--- config.mk ---
export PLATFORM = asap7
export DESIGN_NAME = song_session_ctrl_flat
export DESIGN_NICKNAME = d
export VERILOG_FILES = /design/src/rtl/session_pkg.sv /design/src/rtl/song_session_ctrl_if.sv /design/src/rtl/sec_tick_gen.sv /design/src/rtl/song_session_ctrl.sv /design/src/flat_wrapper.sv
export SDC_FILE = /design/constraint.sdc
export NUM_CORES = 1
export LEC_CHECK = 0
export ABC_CLOCK_PERIOD_IN_PS = 690
export CAP_MARGIN = 25
export CORE_MARGIN = 1
export CORE_UTILIZATION = 43
export CORNER = TC
export CTS_BUF_LIST = BUFx16f_ASAP7_75t_R
export DETAILED_ROUTE_END_ITERATION = 7
export DONT_BUFFER_PORTS = 1
export PLACE_DENSITY_LB_ADDON = 0.1
export SYNTH_ARGS = -nofsm -noshare
export SYNTH_HDL_FRONTEND = slang
export SYNTH_SLANG_ARGS = --single-unit
--- constraint.sdc ---
# times in ps, capacitances in fF
create_clock -name clk -period 690 [get_ports clk]
set_input_delay 103.5 -clock clk [delete_from_list [all_inputs] [get_ports clk]]
set_output_delay 103.5 -clock clk [all_outputs]
set_load 10 [all_outputs]
--- src/rtl/session_pkg.sv ---
// Shared state encoding and default timing constants for the drum-song session sequencer.
package session_pkg;

  localparam int unsigned STATE_W = 3;
  localparam int unsigned TICK_W  = 25;

  localparam int unsigned DEF_TICKS_PER_SEC  = 27000000;
  localparam int unsigned DEF_COUNTDOWN_SECS = 3;
  localparam int unsigned DEF_MAX_SONG_SECS  = 180;
  localparam int unsigned DEF_NUM_SONGS      = 4;

  typedef enum logic [STATE_W-1:0] {
    ST_IDLE      = 3'd0,
    ST_COUNTDOWN = 3'd1,
    ST_PLAYING   = 3'd2,
    ST_PAUSED    = 3'd3,
    ST_DONE      = 3'd4
  } session_state_e;

endpackage

--- src/rtl/song_session_ctrl_if.sv ---
// Player-button, song-timer and display signals of one session controller.
interface song_session_ctrl_if;
  import session_pkg::*;

  logic               btn_start;
  logic               btn_pause;
  logic               btn_quit;
  logic               btn_next;
  logic               song_done;
  logic [7:0]         seconds_elap;

  logic               start_song;
  logic               pause_song;
  logic [1:0]         song_sel;
  logic [3:0]         countdown;
  logic [STATE_W-1:0] state;
  logic               session_end;
  logic               timed_out;

  modport master (
    output btn_start, btn_pause, btn_quit, btn_next, song_done, seconds_elap,
    input  start_song, pause_song, song_sel, countdown, state, session_end, timed_out
  );

  modport slave (
    input  btn_start, btn_pause, btn_quit, btn_next, song_done, seconds_elap,
    output start_song, pause_song, song_sel, countdown, state, session_end, timed_out
  );

endinterface

--- src/rtl/sec_tick_gen.sv ---
// One-second tick generator: counts 0..TICKS_PER_SEC-1 while enabled, pulses on the last count.
module sec_tick_gen
  import session_pkg::*;
#(
  parameter int unsigned TICKS_PER_SEC = DEF_TICKS_PER_SEC
) (
  input  logic clk,
  input  logic reset,
  input  logic clr,
  input  logic en,
  output logic tick
);

  localparam logic [TICK_W-1:0] LastCount = TICK_W'(TICKS_PER_SEC - 1);

  logic [TICK_W-1:0] cnt_q;

  assign tick = en && (cnt_q == LastCount);

  always_ff @(posedge clk) begin
    if (reset || clr) begin
      cnt_q <= '0;
    end else if (en) begin
      cnt_q <= tick ? '0 : cnt_q + TICK_W'(1);
    end
  end

endmodule

--- src/rtl/song_session_ctrl.sv ---
// Session sequencer: song select, pre-roll countdown, song timer control and time limit.
module song_session_ctrl
  import session_pkg::*;
#(
  parameter int unsigned TICKS_PER_SEC  = DEF_TICKS_PER_SEC,
  parameter int unsigned COUNTDOWN_SECS = DEF_COUNTDOWN_SECS,
  parameter int unsigned MAX_SONG_SECS  = DEF_MAX_SONG_SECS,
  parameter int unsigned NUM_SONGS      = DEF_NUM_SONGS
) (
  input logic               clk,
  input logic               reset,
  song_session_ctrl_if.slave bus
);

  localparam logic [3:0] CountdownInit = 4'(COUNTDOWN_SECS);
  localparam logic [7:0] MaxSecs       = 8'(MAX_SONG_SECS);
  localparam logic [1:0] LastSong      = 2'(NUM_SONGS - 1);

  session_state_e state_q, state_d;
  logic [1:0]     song_sel_q, song_sel_d;
  logic [3:0]     countdown_q, countdown_d;
  logic           start_song_q, start_song_d;
  logic           pause_song_q, pause_song_d;
  logic           session_end_q, session_end_d;
  logic           timed_out_q, timed_out_d;

  logic           tick;
  logic           tick_clr;
  logic           done_eff;
  logic           time_up;

  // Counter restarts on every state entry so each countdown second is full length.
  assign tick_clr = (state_d != state_q);

  sec_tick_gen #(
    .TICKS_PER_SEC(TICKS_PER_SEC)
  ) u_sec_tick_gen (
    .clk  (clk),
    .reset(reset),
    .clr  (tick_clr),
    .en   (state_q == ST_COUNTDOWN),
    .tick (tick)
  );

  always_comb begin
    state_d      = state_q;
    song_sel_d   = song_sel_q;
    countdown_d  = countdown_q;
    timed_out_d  = timed_out_q;
    start_song_d = 1'b0;
    // Song memory restarts on start_song, so a stale done flag that cycle is dropped.
    done_eff     = bus.song_done && !start_song_q;
    time_up      = (bus.seconds_elap >= MaxSecs);

    case (state_q)
      ST_IDLE: begin
        if (bus.btn_start) begin
          state_d     = ST_COUNTDOWN;
          countdown_d = CountdownInit;
          timed_out_d = 1'b0;
        end else if (bus.btn_next) begin
          song_sel_d = (song_sel_q == LastSong) ? 2'd0 : song_sel_q + 2'd1;
        end
      end
      ST_COUNTDOWN: begin
        if (bus.btn_quit) begin
          state_d = ST_IDLE;
        end else if (tick) begin
          if (countdown_q <= 4'd1) begin
            state_d      = ST_PLAYING;
            start_song_d = 1'b1;
          end else begin
            countdown_d = countdown_q - 4'd1;
          end
        end
      end
      ST_PLAYING: begin
        if (bus.btn_quit) begin
          state_d = ST_IDLE;
        end else if (done_eff || time_up) begin
          state_d     = ST_DONE;
          timed_out_d = time_up && !done_eff;
        end else if (bus.btn_pause) begin
          state_d = ST_PAUSED;
        end
      end
      ST_PAUSED: begin
        if (bus.btn_quit) begin
          state_d = ST_IDLE;
        end else if (bus.btn_start) begin
          state_d = ST_PLAYING;
        end
      end
      ST_DONE: begin
        if (bus.btn_quit) begin
          state_d = ST_IDLE;
        end else if (bus.btn_start) begin
          state_d     = ST_COUNTDOWN;
          countdown_d = CountdownInit;
          timed_out_d = 1'b0;
        end else if (bus.btn_next) begin
          state_d = ST_IDLE;
        end
      end
      default: begin
        state_d = ST_IDLE;
      end
    endcase

    if (state_d != ST_COUNTDOWN) begin
      countdown_d = 4'd0;
    end
    pause_song_d  = (state_d != ST_PLAYING);
    session_end_d = (state_d == ST_DONE) && (state_q != ST_DONE);
  end

  always_ff @(posedge clk) begin
    if (reset) begin
      state_q       <= ST_IDLE;
      song_sel_q    <= 2'd0;
      countdown_q   <= 4'd0;
      start_song_q  <= 1'b0;
      pause_song_q  <= 1'b1;
      session_end_q <= 1'b0;
      timed_out_q   <= 1'b0;
    end else begin
      state_q       <= state_d;
      song_sel_q    <= song_sel_d;
      countdown_q   <= countdown_d;
      start_song_q  <= start_song_d;
      pause_song_q  <= pause_song_d;
      session_end_q <= session_end_d;
      timed_out_q   <= timed_out_d;
    end
  end

  assign bus.state       = state_q;
  assign bus.song_sel    = song_sel_q;
  assign bus.countdown   = countdown_q;
  assign bus.start_song  = start_song_q;
  assign bus.pause_song  = pause_song_q;
  assign bus.session_end = session_end_q;
  assign bus.timed_out   = timed_out_q;

endmodule

--- src/flat_wrapper.sv ---
// flat-port wrapper written by rule: the top's interface ports become plain ports
module song_session_ctrl_flat import session_pkg::*;
#(
  parameter int unsigned TICKS_PER_SEC  = DEF_TICKS_PER_SEC,
  parameter int unsigned COUNTDOWN_SECS = DEF_COUNTDOWN_SECS,
  parameter int unsigned MAX_SONG_SECS  = DEF_MAX_SONG_SECS,
  parameter int unsigned NUM_SONGS      = DEF_NUM_SONGS
)
  (clk, reset, bus_btn_start, bus_btn_pause, bus_btn_quit, bus_btn_next, bus_song_done, bus_seconds_elap, bus_start_song, bus_pause_song, bus_song_sel, bus_countdown, bus_state, bus_session_end, bus_timed_out);
  song_session_ctrl_if bus_i ();
  input logic clk;
  input logic reset;
  input wire logic [$bits(bus_i.btn_start)-1:0] bus_btn_start;
  input wire logic [$bits(bus_i.btn_pause)-1:0] bus_btn_pause;
  input wire logic [$bits(bus_i.btn_quit)-1:0] bus_btn_quit;
  input wire logic [$bits(bus_i.btn_next)-1:0] bus_btn_next;
  input wire logic [$bits(bus_i.song_done)-1:0] bus_song_done;
  input wire logic [$bits(bus_i.seconds_elap)-1:0] bus_seconds_elap;
  output wire logic [$bits(bus_i.start_song)-1:0] bus_start_song;
  output wire logic [$bits(bus_i.pause_song)-1:0] bus_pause_song;
  output wire logic [$bits(bus_i.song_sel)-1:0] bus_song_sel;
  output wire logic [$bits(bus_i.countdown)-1:0] bus_countdown;
  output wire logic [$bits(bus_i.state)-1:0] bus_state;
  output wire logic [$bits(bus_i.session_end)-1:0] bus_session_end;
  output wire logic [$bits(bus_i.timed_out)-1:0] bus_timed_out;
  assign bus_i.btn_start = bus_btn_start;
  assign bus_i.btn_pause = bus_btn_pause;
  assign bus_i.btn_quit = bus_btn_quit;
  assign bus_i.btn_next = bus_btn_next;
  assign bus_i.song_done = bus_song_done;
  assign bus_i.seconds_elap = bus_seconds_elap;
  assign bus_start_song = bus_i.start_song;
  assign bus_pause_song = bus_i.pause_song;
  assign bus_song_sel = bus_i.song_sel;
  assign bus_countdown = bus_i.countdown;
  assign bus_state = bus_i.state;
  assign bus_session_end = bus_i.session_end;
  assign bus_timed_out = bus_i.timed_out;
  song_session_ctrl #(.TICKS_PER_SEC(TICKS_PER_SEC), .COUNTDOWN_SECS(COUNTDOWN_SECS), .MAX_SONG_SECS(MAX_SONG_SECS), .NUM_SONGS(NUM_SONGS)) u_core (.clk(clk), .reset(reset), .bus(bus_i));
endmodule
==> summary.txt, run 1 <==
Status
  • Status: complete, no violations

Clocking
  • CTS tree: done
  • Hold_buf cts: 0
  • CTS Sinks: 38
  • PostCTS Resize Cnt: 0
  • Worst-Skew Late Latency: 41 ps
  • Worst-path clk slew: 10 ps
  • TritonCTS buffer count: 5
  • Setup bufs post-CTS: 0
  • Root Buffer Master: BUFx16f
  • Clk buf depth: 2
  • H-tree levels: 2

Floorplanning
  • Placeable core area: 75.12 um2
  • Chip Height: 10.77 um
  • Die X: approximately 11 um
  • Std cell rows: 32
  • Die Area: 116.1 um2
  • Initial core utilization: 0.4406
  • I/O pin total: 28

Layout
  • Core Util, Final: 0.4709
  • Nets: roughly 270
  • Inserted Diodes: 0
  • Final cell count without fillers: 317
  • Share of cells above drive strength 1: 0.3241
  • Area grow syn2layout: 6.871%
  • Layout fillers: 429
  • Final Cell Area: 35.37 um2

GRT
  • Largest net degree at the start of global routing: 26
  • Gr ovfl total: 0
  • GR Util M3: 0.1180
  • Vias in the first global route: 2,025
  • M2 Resource Use GR: 0.1657
  • GR Util M4: 0.01937
  • GRT Max-Usage Layer: M2
  • First-pass GRT wire length: 974 um
  • GRT Util Overall: 0.06715

STA
  • Fmax: between 2 and 2.5 GHz
  • Final hold violation count: 0
  • Setup violators final: 0
  • Pins Over Slew Limit: 0
  • Final worst-path cycle share: 0.6172
  • Worst slew margin: 0.5767
  • Unrepaired setup endpoints after global routing: no
  • Setup TNS: 0 ps
  • Final setup margin: 264.1 ps
  • Min Hold Slack: 58.35 ps
  • Tmin final: around 430 ps
  • Tightest Pin Transition: roughly 140 ps
  • Setup Skew: 3.218 ps

Worst setup path
  • Crit path capture: u_core.u_sec_tick_gen.cnt_q[20]
  • Cell breakdown of the critical path: INVx3, OR3x1, OR4x1, OR3x1, XOR2x2, AND4x2
  • Crit path kind: register to register
  • Worst path required time: 717 ps
  • CP peak stage delay: approximately 100 ps
  • Worst R2R End: u_core.u_sec_tick_gen.cnt_q[20]
  • CP Launch Type: register
  • CP max-delay cell: DFFHQNx1
  • CP Max Fanout: 17
  • Worst r2r path cells: 6
  • Setup crit end kind: register
  • Crit path from: u_core.bus.state[2]
  • Flop2flop setup slack: 264 ps
  • Most used cell, CP: OR3x1
  • RR Startpoint: u_core.bus.state[2]
  • WP data arrival: 453 ps

Placement
  • DP Cell Count: about 310
  • Port bufs: 0
  • Pre-CTS setup slack: 258.9 ps
  • RePlAce Congestion: 0.5580
  • Dpl cell area: 33.61 um2
  • HPWL Detailed: 428.4 um

Synth
  • Cell taking the most area after synthesis: DFFHQNx1
  • Synthesized instance count: 260
  • Largest cells by area after synthesis: DFFHQNx1 (33%), OR4x1 (5.6%), AND4x2 (4.6%)
  • Top cells by count, synth: DFFHQNx1 (38), INVx1 (26), OR4x1 (18)
  • Sequential fraction of the synthesis area: 0.3348
  • Top-count cell post-synth: DFFHQNx1
  • Ys async rst share: 0
  • Yosys cell types: 32
  • Top-area cell type share of the netlist area: 0.3348
  • Netlist Area Pre-Place: 33.10 um2
  • Mean Syn Cell Area: 0.1273 um2
  • Ys Warns: 1
  • Prevailing post-synth register cell: DFFHQNx1
  • Syn Nets: 275
  • Register bit total from synthesis: 38

Route
  • DRT Wirelength: 604 um
  • Post-DRT Antenna Nets: 0
  • Initial DRC Count: 76
  • Drt via density: 7.114
  • DRT Pass-1 Iters: 3
  • DR vias: 2,255
  • Routed wire length per instance: 1.905 um
  • Drt drc: 0

Worst hold path
  • Worst min-delay path class: input port to register

Power and ir drop
  • Leak: 31.49 nW
  • Worst VDD drop: 1890 uV
  • PD cells: 4593 mW/mm2
  • Power, Total: 162.5 uW

Run
  • Max cap viols: 0
-- logic make-up (layout without fill, tap and decap cells) --
| family | Yosys count | count (layout) | share of synthesized area |
|---|---|---|---|
| AND/OR/NAND/NOR | 122 | 122 | 0.3621 |
| AO/OA/AOI/OAI | 39 | 39 | 0.1383 |
| flip-flops | 38 | 38 | 0.3348 |
| XOR/XNOR | 17 | 17 | 0.08326 |
| buffers and inverters | 44 | 37 | 0.08150 |
-- critical path: cells and delay by family, from the launching register on --
| family | cells | cell delay (ps) |
|---|---|---|
| simple gates | 4 | 217 |
| xor+xnor | 1 | 35 |
| buf+inv | 1 | 52 |
| flops | 1 | 103 |
-- sequential cells by signal, indices dropped and copies added, names as in the netlist --
name and flops:
u_core.bus.countdown 4, u_core.bus.pause_song 1, u_core.bus.timed_out 1, u_core.bus.song_sel 2, u_core.bus.state 3, u_core.u_sec_tick_gen.cnt_q 25, u_core.bus.start_song 1, u_core.bus.session_end 1
-- cell usage in the layout (no fill, tap or decap), drive strengths merged --
master  netlist  final
OR3          17     17
DFFHQN       38     38
AND4         17     17
NOR3          1      1
AO31          1      1
OR4          18     18
AOI211        1      1
NAND2        10     10
INV          29     32
OA21          6      6
XNOR2         9      9
AND5          9      9
OR2           9      9
OAI21        10     10
OA211         8      8
AND2         10     10
XOR2          8      8
BUF          15      5
AOI21         3      3
NOR2         10     10
OA22          1      1
AND3         16     16
AO221         3      3
AO21          6      6
OR5           5      5
-- area by class of cell --
cell class              count  area, um2  area share
multi-input cells         178      19.32      0.5462
inverters                  29      1.341     0.03792
well taps                  64      1.866     0.05276
clock buffers               5      1.604     0.04534
clock inverters             3     0.1604    0.004534
flip-flops and latches     38      11.08      0.3133
-- report_power, final --
group          internal (mW)  switching (mW)  total [mW]
Combinational        0.00566         0.00987      0.0156
Clock                 0.0509          0.0273      0.0782
Sequential            0.0674         0.00128      0.0687
Total                  0.124          0.0384       0.162
-- how the worst min path moves through the flow --
stage / to / slack (ps) / from / cells after the start
final: u_core.bus.state[2] / 58 / reset / 1
after global routing: u_core.bus.state[2] / 57 / reset / 1
after CTS: u_core.bus.state[2] / 57 / reset / 1
after detailed placement: u_core.u_sec_tick_gen.cnt_q[1] / 71 / u_core.u_sec_tick_gen.cnt_q[1] / 2
after global placement: u_core.u_sec_tick_gen.cnt_q[1] / 70 / u_core.u_sec_tick_gen.cnt_q[1] / 2
after floorplan: u_core.u_sec_tick_gen.cnt_q[1] / 68 / u_core.u_sec_tick_gen.cnt_q[1] / 2
-- per-layer routing --
metal	up-vias	routed length (um)
M1	920	-
M2	1230	276
M3	79	270
M4	26	31
M5	0	26
M6	0	0
M7	-	0
Power figures use the tool's default switching activity.
==> run 2: changes to the inputs <==
--- a/config.mk
+++ b/config.mk
@@ -5,7 +5,7 @@
 export SDC_FILE = /design/constraint.sdc
 export NUM_CORES = 1
 export LEC_CHECK = 0
-export ABC_CLOCK_PERIOD_IN_PS = 690
+export ABC_CLOCK_PERIOD_IN_PS = 410
 export CAP_MARGIN = 25
 export CORE_MARGIN = 1
 export CORE_UTILIZATION = 43
==> constraint.sdc (replaced) <==
# times in ps, capacitances in fF
create_clock -name clk -period 410 [get_ports clk]
set_input_delay 61.5 -clock clk [delete_from_list [all_inputs] [get_ports clk]]
set_output_delay 61.5 -clock clk [all_outputs]
set_load 10 [all_outputs]
==> summary.txt, run 2 (synthesis gave the netlist of run 1 again) <==
Clocking
  • Worst-path clk slew: 11 ps
  • Worst-Skew Late Latency: 40 ps
  • Clk buf depth: 2
  • Hold_buf cts: 0
  • CTS tree: done
  • Setup bufs post-CTS: 0
  • Root Buffer Master: BUFx16f
  • TritonCTS buffer count: 5
  • CTS Sinks: 38
  • H-tree levels: 2
  • PostCTS Resize Cnt: 0

Worst setup path
  • CP Launch Type: register
  • Largest delay contributor family on the critical path: simple AND/OR/NAND/NOR gates
  • RR Startpoint: u_core.u_sec_tick_gen.cnt_q[19]
  • Setup crit end kind: register
  • Crit path kind: register to register
  • Cell breakdown of the critical path: OR5x1, OR4x1, OR4x1, OA211x2, AND3x2, AND5x1
  • Most used cell, CP: OR4x1
  • CP peak stage delay: 72 ps
  • Worst path depth: 6
  • CP Max Fanout: 25
  • Worst r2r path cells: 6
  • WP data arrival: between 300 and 400 ps
  • Worst R2R End: u_core.u_sec_tick_gen.cnt_q[12]
  • Flop2flop setup slack: ~54 ps
  • CP Buf/Inv Count: 0
  • CP max-delay cell: DFFHQNx1
  • Worst path required time: approximately 450 ps

Route
  • Post-DRT Antenna Nets: 0
  • Initial DRC Count: 74
  • DR vias: 2,354
  • Routed wire length per instance: 1.921 um
  • DRT Wirelength: around 630 um
  • Drt via density: about 7
  • Drt drc: 0
  • DRT Pass-1 Iters: 2

Layout
  • Highest-count cells in the layout ignoring fill and taps: DFFHQNx1 (38), INVx1 (26), OR4x1 (18), OR3x1 (17), AND4x2 (13)
  • Register area: 11.08 um2
  • Nets: 278
  • Max reg flops: 25
  • Share of cells above drive strength 1: 0.3561
  • Area grow syn2layout: 9.866%
  • Inserted Diodes: 0
  • Most flops, register: u_core.u_sec_tick_gen.cnt_q
  • Commonest non-fill, non-tap cell in the layout: DFFHQNx1
  • Layout fillers: 413
  • Area of the multi-input gates: 19.32 um2
  • Core Util, Final: 0.4841

Placement
  • Port bufs: 0
  • RePlAce Congestion: around 0.55
  • HPWL Detailed: 440.7 um

STA
  • Setup violators final: 0
  • Pins Over Slew Limit: 0
  • Setup TNS: 0 ps
  • Unrepaired setup endpoints after global routing: no
  • Fmax: 2.811 GHz
  • Tmin final: ~360 ps
  • Tightest Pin Transition: between 100 and 150 ps
  • Worst slew margin: 0.6736
  • Setup Skew: 2.610 ps
  • Final hold violation count: 0
  • Final worst-path cycle share: 0.8678

Worst hold path
  • Worst min-delay path class: input port to register
  • Min-delay src: reset
  • WHS Endpoint: u_core.bus.state[2]
  • Cell depth of the worst min-delay path: 1

Floorplanning
  • Placeable core area: roughly 75 um2
  • Initial core utilization: 0.4406
  • Std cell rows: 32
  • Die X: 10.77 um
  • I/O pin total: 28
  • Die Area: between 100 and 150 um2
  • Chip Height: between 10 and 15 um

GRT
  • GRT Util Overall: 0.06839
  • First-pass GRT wire length: around 1.0 mm
  • Vias in the first global route: 2,060
  • Largest net degree at the start of global routing: 26
  • Gr ovfl total: 0

Status
  • Status: complete, no violations

Run
  • Max cap viols: 0

Power and ir drop
  • Power, Total: 276.7 uW
  • Worst VDD drop: 2183 uV
  • Leak: 33.58 nW
  • PD cells: about 7600 mW/mm2
## run 2: cell count changes in the layout (fill, tap and decap cells not counted)
cell,delta
BUFx3,+11
INVx1,-1
INVx3,+1
## run 2: stage by stage
step / cells / setup slack, ps / hold slack (ps) / area (um2)
floorplan: 260 / 63.75 / 57.97 / 33.10
global route: 328 / 47.85 / 16.99 / 36.36
CTS: 328 / 57.48 / 16.34 / 36.36
global placement: 320 / 60.88 / 59.74 / 34.57
detailed placement: 320 / 62.67 / 59.70 / 34.57
finish: 328 / 54.22 / 16.43 / 36.36
## run 2: per-layer routing
metal | global-route usage | wire length (um) | up-vias
M1 | - | - | 940
M2 | 0.1763 | 279 | 1286
M3 | 0.1164 | 277 | 101
M4 | 0.01686 | 43 | 27
M5 | 0.02721 | 30 | 0
M6 | 0 | 0 | 0
M7 | 0 | 0 | -
## run 2: worst max-delay path by stage
stage                                    startpoint                              end  slack [ps]
finish              u_core.u_sec_tick_gen.cnt_q[19]  u_core.u_sec_tick_gen.cnt_q[12]          54
detailed placement  u_core.u_sec_tick_gen.cnt_q[15]  u_core.u_sec_tick_gen.cnt_q[12]          63
global route        u_core.u_sec_tick_gen.cnt_q[19]  u_core.u_sec_tick_gen.cnt_q[12]          48
floorplan                       u_core.bus.state[0]   u_core.u_sec_tick_gen.cnt_q[1]          64
CTS                 u_core.u_sec_tick_gen.cnt_q[15]  u_core.u_sec_tick_gen.cnt_q[23]          57
global placement    u_core.u_sec_tick_gen.cnt_q[15]  u_core.u_sec_tick_gen.cnt_q[11]          61
## run 2: cell type report
class	instances	area share
Clock inverter	3	0.005213
Timing Repair Buffer	11	0.02646
Inverter	29	0.03689
Multi-Input combinational cell	178	0.5313
Clock buffer	5	0.04411
Sequential cell	38	0.3047
Tap cell	64	0.05132
## run 2: report_power, final
group	switching, mW	internal, mW
combinational	0.0177	0.0104
clock	0.0474	0.0863
sequential	0.00146	0.113
total	0.0666	0.210
